[config.mk]
export PLATFORM = asap7
export DESIGN_NAME = conv_engine_flat
export DESIGN_NICKNAME = d
export VERILOG_FILES = /design/src/rtl/conv_pkg.sv /design/src/rtl/conv_engine_if.sv /design/src/rtl/conv_mac.sv /design/src/rtl/conv_engine.sv /design/src/flat_wrapper.sv
export SDC_FILE = /design/constraint.sdc
export NUM_CORES = 1
export LEC_CHECK = 0
export BUFFER_PORTS_ARGS = -buffer_cell BUFx2_ASAP7_75t_R
export CAP_MARGIN = 0
export CORE_ASPECT_RATIO = 0.9
export CORE_MARGIN = 1
export CORE_UTILIZATION = 25
export CORNER = TC
export CTS_CLUSTER_DIAMETER = 10
export DETAILED_ROUTE_END_ITERATION = 8
export HOLD_SLACK_MARGIN = 3.0
export SYNTH_ARGS = -nofsm -noshare
export SYNTH_HDL_FRONTEND = slang
export SYNTH_HIERARCHICAL = 1
export SYNTH_MINIMUM_KEEP_SIZE = 0
export SYNTH_SLANG_ARGS = --single-unit
export TNS_END_PERCENT = 30
[constraint.sdc]
# times in ps, capacitances in fF
create_clock -name clk -period 1124 [get_ports clk]
set_clock_uncertainty 10 [all_clocks]
set_input_delay 56.2 -clock clk [delete_from_list [all_inputs] [get_ports clk]]
set_output_delay 56.2 -clock clk [all_outputs]
set_load 0.5 [all_outputs]
[src/rtl/conv_pkg.sv]
// conv_engine shared types and defaults.
// State encoding, served-command tags and accumulator width helper.
package conv_pkg;

  typedef enum logic [2:0] {
    IDLE,
    CLOAD,
    SLOAD,
    MAC,
    SHIFT,
    ACK
  } state_t;

  typedef enum logic [1:0] {
    CMD_COEFF,
    CMD_SAMPLE,
    CMD_CONV,
    CMD_SHIFT
  } cmd_t;

  localparam int TAPS_DEF    = 4;
  localparam int DATA_W_DEF  = 8;
  localparam int NUM_OUT_DEF = 3;

  function automatic int acc_w(input int data_w, input int taps);
    return 2 * data_w + $clog2(taps);
  endfunction

endpackage

[src/rtl/conv_engine_if.sv]
// Command/status/stream bundle between the convolution controller
// (master) and conv_engine (slave).
interface conv_engine_if
  import conv_pkg::*;
#(
  parameter int DATA_W = DATA_W_DEF,
  parameter int ACC_W  = acc_w(DATA_W_DEF, TAPS_DEF)
);

  logic                     load_coeff;
  logic                     load_sample;
  logic                     start_conv;
  logic                     shift;
  logic signed [DATA_W-1:0] data_in;
  logic                     data_valid;
  logic                     coeff_loaded;
  logic                     sample_loaded;
  logic                     conv_complete;
  logic                     sample_complete;
  logic signed [ACC_W-1:0]  result;

  modport master (
    output load_coeff, load_sample, start_conv, shift,
    output data_in, data_valid,
    input  coeff_loaded, sample_loaded,
    input  conv_complete, sample_complete,
    input  result
  );

  modport slave (
    input  load_coeff, load_sample, start_conv, shift,
    input  data_in, data_valid,
    output coeff_loaded, sample_loaded,
    output conv_complete, sample_complete,
    output result
  );

endinterface

[src/rtl/conv_mac.sv]
// Serial signed MAC with a held result register.
// CONV_ENGINE_SAT_EN clamps result to the 2*DATA_W signed range.
module conv_mac
  import conv_pkg::*;
#(
  parameter int DATA_W = DATA_W_DEF,
  parameter int ACC_W  = acc_w(DATA_W_DEF, TAPS_DEF)
) (
  input  logic                     clk,
  input  logic                     rst,
  input  logic                     clr,
  input  logic                     step,
  input  logic                     last,
  input  logic signed [DATA_W-1:0] coeff,
  input  logic signed [DATA_W-1:0] sample,
  output logic signed [ACC_W-1:0]  result
);

  localparam int PW = 2 * DATA_W;

  logic signed [PW-1:0]    prod;
  logic signed [ACC_W-1:0] acc;
  logic signed [ACC_W-1:0] sum;
  logic signed [ACC_W-1:0] clamped;

  assign prod = coeff * sample;
  assign sum  = acc + {{(ACC_W-PW){prod[PW-1]}}, prod};

`ifdef CONV_ENGINE_SAT_EN
  localparam logic signed [ACC_W-1:0] SMAX =
    {{(ACC_W-PW+1){1'b0}}, {(PW-1){1'b1}}};
  localparam logic signed [ACC_W-1:0] SMIN = ~SMAX;

  // clamp the final sum into the product-width range
  always_comb begin
    clamped = sum;
    if (sum > SMAX)
      clamped = SMAX;
    else if (sum < SMIN)
      clamped = SMIN;
  end
`else
  assign clamped = sum;
`endif

  // running accumulator, cleared on MAC entry
  always_ff @(posedge clk or posedge rst) begin
    if (rst)
      acc <= '0;
    else if (clr)
      acc <= '0;
    else if (step)
      acc <= sum;
  end

  // result captures the sum including the final tap
  always_ff @(posedge clk or posedge rst) begin
    if (rst)
      result <= '0;
    else if (last)
      result <= clamped;
  end

endmodule

[src/rtl/conv_engine.sv]
// Convolution datapath responder: coefficient/window load, serial MAC.
// Optional result clamping via CONV_ENGINE_SAT_EN (see conv_mac).
module conv_engine
  import conv_pkg::*;
#(
  parameter int TAPS    = TAPS_DEF,
  parameter int DATA_W  = DATA_W_DEF,
  parameter int NUM_OUT = NUM_OUT_DEF
) (
  input logic         clk,
  input logic         rst,
  conv_engine_if.slave bus
);

  localparam int ACC_W = acc_w(DATA_W, TAPS);
  localparam int IW    = $clog2(TAPS);
  localparam int OW    = $clog2(NUM_OUT + 1);

  state_t state_q, state_d;
  cmd_t   cmd_q, cmd_d;

  logic [IW-1:0] cidx, scnt, tidx;
  logic [OW-1:0] out_cnt;

  logic signed [DATA_W-1:0] coeff [TAPS];
  logic signed [DATA_W-1:0] win   [TAPS];
  logic signed [ACC_W-1:0]  result;

  logic cmd_act;
  logic c_we, c_clr;
  logic w_shift, s_inc, s_clr;
  logic t_step, t_clr;
  logic mac_clr, mac_step, mac_last;
  logic o_inc, o_clr;
  logic cl_d, sl_d, cc_d, sc_d;
  logic cl_q, sl_q, cc_q, sc_q;

  // level of the command most recently served, for ACK
  always_comb begin
    cmd_act = 1'b0;
    unique case (cmd_q)
      CMD_COEFF:  cmd_act = bus.load_coeff;
      CMD_SAMPLE: cmd_act = bus.load_sample;
      CMD_CONV:   cmd_act = bus.start_conv;
      CMD_SHIFT:  cmd_act = bus.shift;
    endcase
  end

  // next state and datapath controls
  always_comb begin
    state_d  = state_q;
    cmd_d    = cmd_q;
    c_we     = 1'b0;
    c_clr    = 1'b0;
    w_shift  = 1'b0;
    s_inc    = 1'b0;
    s_clr    = 1'b0;
    t_step   = 1'b0;
    t_clr    = 1'b0;
    mac_clr  = 1'b0;
    mac_step = 1'b0;
    mac_last = 1'b0;
    o_inc    = 1'b0;
    o_clr    = 1'b0;
    cl_d     = 1'b0;
    sl_d     = 1'b0;
    cc_d     = 1'b0;
    sc_d     = 1'b0;
    unique case (state_q)
      IDLE: begin
        if (bus.load_coeff) begin
          state_d = CLOAD;
          cmd_d   = CMD_COEFF;
        end else if (bus.load_sample) begin
          state_d = SLOAD;
          cmd_d   = CMD_SAMPLE;
          s_clr   = 1'b1;
          o_clr   = 1'b1;
        end else if (bus.start_conv) begin
          state_d = MAC;
          cmd_d   = CMD_CONV;
          mac_clr = 1'b1;
          t_clr   = 1'b1;
        end else if (bus.shift) begin
          state_d = SHIFT;
          cmd_d   = CMD_SHIFT;
        end
      end
      CLOAD: begin
        if (!bus.load_coeff) begin
          state_d = IDLE;
          c_clr   = 1'b1;
        end else if (bus.data_valid) begin
          c_we = 1'b1;
          if (cidx == IW'(TAPS - 1)) begin
            cl_d    = 1'b1;
            c_clr   = 1'b1;
            state_d = ACK;
          end
        end
      end
      SLOAD: begin
        if (!bus.load_sample) begin
          state_d = IDLE;
          s_clr   = 1'b1;
        end else if (bus.data_valid) begin
          w_shift = 1'b1;
          s_inc   = 1'b1;
          if (scnt == IW'(TAPS - 1)) begin
            sl_d    = 1'b1;
            s_clr   = 1'b1;
            state_d = ACK;
          end
        end
      end
      MAC: begin
        if (!bus.start_conv) begin
          state_d = IDLE;
          t_clr   = 1'b1;
        end else begin
          mac_step = 1'b1;
          t_step   = 1'b1;
          if (tidx == IW'(TAPS - 1)) begin
            mac_last = 1'b1;
            cc_d     = 1'b1;
            o_inc    = (out_cnt != OW'(NUM_OUT));
            t_clr    = 1'b1;
            state_d  = ACK;
          end
        end
      end
      SHIFT: begin
        if (!bus.shift) begin
          state_d = IDLE;
        end else if (out_cnt == OW'(NUM_OUT)) begin
          sc_d    = 1'b1;
          o_clr   = 1'b1;
          state_d = ACK;
        end else if (bus.data_valid) begin
          w_shift = 1'b1;
          sl_d    = 1'b1;
          state_d = ACK;
        end
      end
      ACK: begin
        if (!cmd_act)
          state_d = IDLE;
      end
      default: state_d = IDLE;
    endcase
  end

  // state and served-command registers
  always_ff @(posedge clk or posedge rst) begin
    if (rst) begin
      state_q <= IDLE;
      cmd_q   <= CMD_COEFF;
    end else begin
      state_q <= state_d;
      cmd_q   <= cmd_d;
    end
  end

  // load, tap and output counters
  always_ff @(posedge clk or posedge rst) begin
    if (rst) begin
      cidx    <= '0;
      scnt    <= '0;
      tidx    <= '0;
      out_cnt <= '0;
    end else begin
      if (c_clr)
        cidx <= '0;
      else if (c_we)
        cidx <= cidx + 1'b1;
      if (s_clr)
        scnt <= '0;
      else if (s_inc)
        scnt <= scnt + 1'b1;
      if (t_clr)
        tidx <= '0;
      else if (t_step)
        tidx <= tidx + 1'b1;
      if (o_clr)
        out_cnt <= '0;
      else if (o_inc)
        out_cnt <= out_cnt + 1'b1;
    end
  end

  // coefficient bank and sample window; win[0] is newest
  always_ff @(posedge clk or posedge rst) begin
    if (rst) begin
      for (int i = 0; i < TAPS; i++) begin
        coeff[i] <= '0;
        win[i]   <= '0;
      end
    end else begin
      if (c_we)
        coeff[cidx] <= bus.data_in;
      if (w_shift) begin
        win[0] <= bus.data_in;
        for (int i = 1; i < TAPS; i++)
          win[i] <= win[i-1];
      end
    end
  end

  // one-cycle registered status pulses
  always_ff @(posedge clk or posedge rst) begin
    if (rst) begin
      cl_q <= 1'b0;
      sl_q <= 1'b0;
      cc_q <= 1'b0;
      sc_q <= 1'b0;
    end else begin
      cl_q <= cl_d;
      sl_q <= sl_d;
      cc_q <= cc_d;
      sc_q <= sc_d;
    end
  end

  conv_mac #(
    .DATA_W (DATA_W),
    .ACC_W  (ACC_W)
  ) u_mac (
    .clk    (clk),
    .rst    (rst),
    .clr    (mac_clr),
    .step   (mac_step),
    .last   (mac_last),
    .coeff  (coeff[tidx]),
    .sample (win[tidx]),
    .result (result)
  );

  assign bus.coeff_loaded    = cl_q;
  assign bus.sample_loaded   = sl_q;
  assign bus.conv_complete   = cc_q;
  assign bus.sample_complete = sc_q;
  assign bus.result          = result;

endmodule

[src/flat_wrapper.sv]
// flat-port wrapper written by rule: the top's interface ports become plain ports
module conv_engine_flat import conv_pkg::*;
#(
  parameter int TAPS    = TAPS_DEF,
  parameter int DATA_W  = DATA_W_DEF,
  parameter int NUM_OUT = NUM_OUT_DEF
)
  (clk, rst, bus_load_coeff, bus_load_sample, bus_start_conv, bus_shift, bus_data_in, bus_data_valid, bus_coeff_loaded, bus_sample_loaded, bus_conv_complete, bus_sample_complete, bus_result);
  conv_engine_if #(.DATA_W(DATA_W), .ACC_W(18)) bus_i ();
  input logic clk;
  input logic rst;
  input wire logic [$bits(bus_i.load_coeff)-1:0] bus_load_coeff;
  input wire logic [$bits(bus_i.load_sample)-1:0] bus_load_sample;
  input wire logic [$bits(bus_i.start_conv)-1:0] bus_start_conv;
  input wire logic [$bits(bus_i.shift)-1:0] bus_shift;
  input wire logic [$bits(bus_i.data_in)-1:0] bus_data_in;
  input wire logic [$bits(bus_i.data_valid)-1:0] bus_data_valid;
  output wire logic [$bits(bus_i.coeff_loaded)-1:0] bus_coeff_loaded;
  output wire logic [$bits(bus_i.sample_loaded)-1:0] bus_sample_loaded;
  output wire logic [$bits(bus_i.conv_complete)-1:0] bus_conv_complete;
  output wire logic [$bits(bus_i.sample_complete)-1:0] bus_sample_complete;
  output wire logic [$bits(bus_i.result)-1:0] bus_result;
  assign bus_i.load_coeff = bus_load_coeff;
  assign bus_i.load_sample = bus_load_sample;
  assign bus_i.start_conv = bus_start_conv;
  assign bus_i.shift = bus_shift;
  assign bus_i.data_in = bus_data_in;
  assign bus_i.data_valid = bus_data_valid;
  assign bus_coeff_loaded = bus_i.coeff_loaded;
  assign bus_sample_loaded = bus_i.sample_loaded;
  assign bus_conv_complete = bus_i.conv_complete;
  assign bus_sample_complete = bus_i.sample_complete;
  assign bus_result = bus_i.result;
  conv_engine #(.TAPS(TAPS), .DATA_W(DATA_W), .NUM_OUT(NUM_OUT)) u_core (.clk(clk), .rst(rst), .bus(bus_i));
endmodule
==> qor.yml <==
port_buffers: 36
post_synth_top_area_cell: "DFFASRHQNx1_ASAP7_75t_R"
clkSinkCount: 117
die_h_um: 25.04
io_pins: 37
max_clock_freq_mhz: 937.1
die_w_um: 27.60
first_pass_grt_wire_length_um: 4656
setup_viol: 0
synth_top_cells_by_area: "DFFASRHQNx1_ASAP7_75t_R 30%, NAND2x1_ASAP7_75t_R 7.5%, FAx1_ASAP7_75t_R 7.2%"
grt_start_max_net_pins: 69
clkSlewWorstSetupHoldPaths_ps: 14
grt.overflow.total: 0
cts_inserted_buffers: 17
yosysTopAreaCellShare_pct: 30.08
timing.critical_path.required_ps: 1171
place_area_um2: 155.9
drt-wirelength-per-cell_um: 1.914
vias_per_cell: 6.839
timing.hold.ws_ps: 7.615
route.vias.total: 10150
cts_htree_levels: 4
finalWirelength_um: 2840
synth.cell_area_um2: 147.4
grt_setup_unrepaired: "no"
cp_data_arrival_time_ps: 1114
timing.max_cap.violations: 0
via_count_of_the_first_global_routing_pass: 9247
synth-async-reset-ratio_pct: 100.0
synthesized_instance_count: 1132
ctsRootBufferMaster: "BUFx8_ASAP7_75t_R"
post-dp-hpwl_um: 2107
relSlewSlack_pct: 28.93
dieArea_um2: 691.1
final_net_count: 1325
final_layout_size_suffix_gt1_share_pct: 33.28
drt_drc_violations_left: 0
netlist-cell-type-count: 49
postSynth.topFlopCell: "DFFASRHQNx1_ASAP7_75t_R"
layout_cell_area_excl_fill_um2: 164.9
tritoncts: "done"
final-hold-violation-count: 0
post-synth-top-count-cell: "INVx1_ASAP7_75t_R"
gp_congestion: 0.5508
hold_path.class: "input pin to flip-flop"
drt_pre_antenna_iters: 4
post-route-period-util_pct: 94.94
crit_fanout: 51
critical_path_class: "flip-flop to flip-flop"
clock_path_buffers: 2
syn-mean-instance-area_um2: 0.1303
synth_commonest_cells: "146 x INVx1_ASAP7_75t_R, 126 x NAND2x1_ASAP7_75t_R, 117 x DFFASRHQNx1_ASAP7_75t_R"
insertion_delay_ps: 86
flow.area_growth_from_synthesis_pct: 11.85
ys.warnings.count: 34
n_antenna_cell: 0
coreArea_um2: 586.2
report.final.slew_viol_count: 0
period_needed_ps: 1067
grt.total_usage_pct: 5.136
start_util_pct: 25.15
critPathLaunchType: "flip-flop"
worst_pin_slew_ps: 227.4
tns_ps: 0
yosys_register_bits: 117
synth.yosys.seq_area_share_pct: 30.08
fp-row-count: 85
outcome: "completed"
ant_nets: 0
drt-initial-drc-count: 336
cp-end-kind: "flip-flop"
## registers in the layout (all words and copies together) (netlist names)
signal / cells
u_core/coeff: 32
u_core/win: 32
u_core/u_mac/acc: 18
u_core/u_mac/result: 18
u_core/state_q: 3
u_core/cidx: 2
u_core/cmd_q: 2
u_core/out_cnt: 2
u_core/scnt: 2
u_core/tidx: 2
u_core/bus.coeff_loaded: 1
u_core/bus.conv_complete: 1
u_core/bus.sample_complete: 1
u_core/bus.sample_loaded: 1
## cells by family after synthesis
family | after synthesis | synth area share (%)
compound gates | 289 | 23.08
flops | 117 | 30.08
buf+inv | 221 | 8.761
other cells | 2 | 0.05933
xor+xnor | 54 | 5.884
fa+ha+maj | 64 | 8.267
simple gates | 385 | 23.87
## critical path, cell delays in order, from the launching register on
cell and delay, ps:
DFFASRHQNx1_ASAP7_75t_R 63, BUFx6f_ASAP7_75t_R 43, NAND2x1_ASAP7_75t_R 24, OA211x2_ASAP7_75t_R 29
AO21x1_ASAP7_75t_R 51, XNOR2x2_ASAP7_75t_R 50, XNOR2x2_ASAP7_75t_R 30, AND2x2_ASAP7_75t_R 25
INVx2_ASAP7_75t_R 24, FAx1_ASAP7_75t_R 91, FAx1_ASAP7_75t_R 67, INVx1_ASAP7_75t_R 20
FAx1_ASAP7_75t_R 142, XOR2x2_ASAP7_75t_R 72, AOI211x1_ASAP7_75t_R 15, OR4x1_ASAP7_75t_R 54
OA31x2_ASAP7_75t_R 35, AO211x2_ASAP7_75t_R 26, AO32x1_ASAP7_75t_R 29, OA211x2_ASAP7_75t_R 43
AOI211x1_ASAP7_75t_R 25, OR5x1_ASAP7_75t_R 30, AND5x1_ASAP7_75t_R 38
## cells in the final DEF (no fill, tap or decap), types with 11 or more instances in the layout
cell type                Yosys  routed
AND2x2_ASAP7_75t_R          84      84
AND3x1_ASAP7_75t_R          32      32
AND4x1_ASAP7_75t_R          18      18
AO21x1_ASAP7_75t_R          64      64
AOI211x1_ASAP7_75t_R        11      11
AOI21x1_ASAP7_75t_R         29      29
BUFx16f_ASAP7_75t_R          0      16
BUFx2_ASAP7_75t_R           51      52
BUFx3_ASAP7_75t_R           11      12
DFFASRHQNx1_ASAP7_75t_R    117     117
FAx1_ASAP7_75t_R            52      52
INVx1_ASAP7_75t_R          146     145
MAJx2_ASAP7_75t_R           12      12
NAND2x1_ASAP7_75t_R        126     126
NOR2x1_ASAP7_75t_R          31      31
OA211x2_ASAP7_75t_R         44      44
OA21x2_ASAP7_75t_R          71      71
OAI21x1_ASAP7_75t_R         22      22
OR2x2_ASAP7_75t_R           33      33
OR3x1_ASAP7_75t_R           29      29
TIEHIx1_ASAP7_75t_R          2     117
XNOR2x2_ASAP7_75t_R         44      44
## per-stage QoR
step	util, %	instances	worst slack [ps]
CTS	28.09	1481	29.83
floorplan	-	1247	143.5
detailed placement	26.60	1434	34.73
global placement	26.60	1434	47.33
finish	28.13	1484	56.91
global route	28.13	1484	8.847
## per-layer routing
layer / track usage [%] / up-vias / routed length, um
M1: - / 3804 / -
M2: 12.46 / 5834 / 1191
M3: 9.900 / 449 / 1401
M4: 1.455 / 62 / 193
M5: 1.244 / 0 / 54
M6: 0 / 0 / 0
M7: 0 / - / 0
## final cells by class
type	instances	area (um^2)
sequential	117	44.35
tap	213	6.211
inverter	149	6.590
multi-input combinational	792	90.09
timing repair buffer	64	4.913
tie	117	5.118
clock inverter	11	1.706
fill	2663	421.3
clock buffer	21	5.934
## what timing repair did
action / 4_1_cts / 5_1_grt
hold buffers: 15 / 0
setup buffers: 0 / 3
setup endpoints to repair: 0 / 6
hold endpoints to repair: 58 / 0
resized for setup: 0 / 0
## final timing paths
path | endpoint | cells past startpoint | start | slack (ps)
worst min-delay path | u_core/win[29]$_DFFE_PP0P_ | 3 | bus_data_in[5] | 8
worst max-delay path | u_core/u_mac/result[16]$_DFFE_PP0P_ | 22 | u_core/tidx[1]$_DFFE_PP0P_ | 57
max in group asynchronous | u_core/win[11]$_DFFE_PP0P_ | 5 | rst | 945
worst max register to register | u_core/u_mac/result[16]$_DFFE_PP0P_ | 22 | u_core/tidx[1]$_DFFE_PP0P_ | 57
min in group asynchronous | u_core/scnt[0]$_DFFE_PP0P_ | 4 | rst | 15
worst min register to register | u_core/win[18]$_DFFE_PP0P_ | 1 | u_core/win[18]$_DFFE_PP0P_ | 52
Power is left out: the tool's default activity adds up to more than one toggle a clock period on the data nets, which glitch-free logic cannot reach.
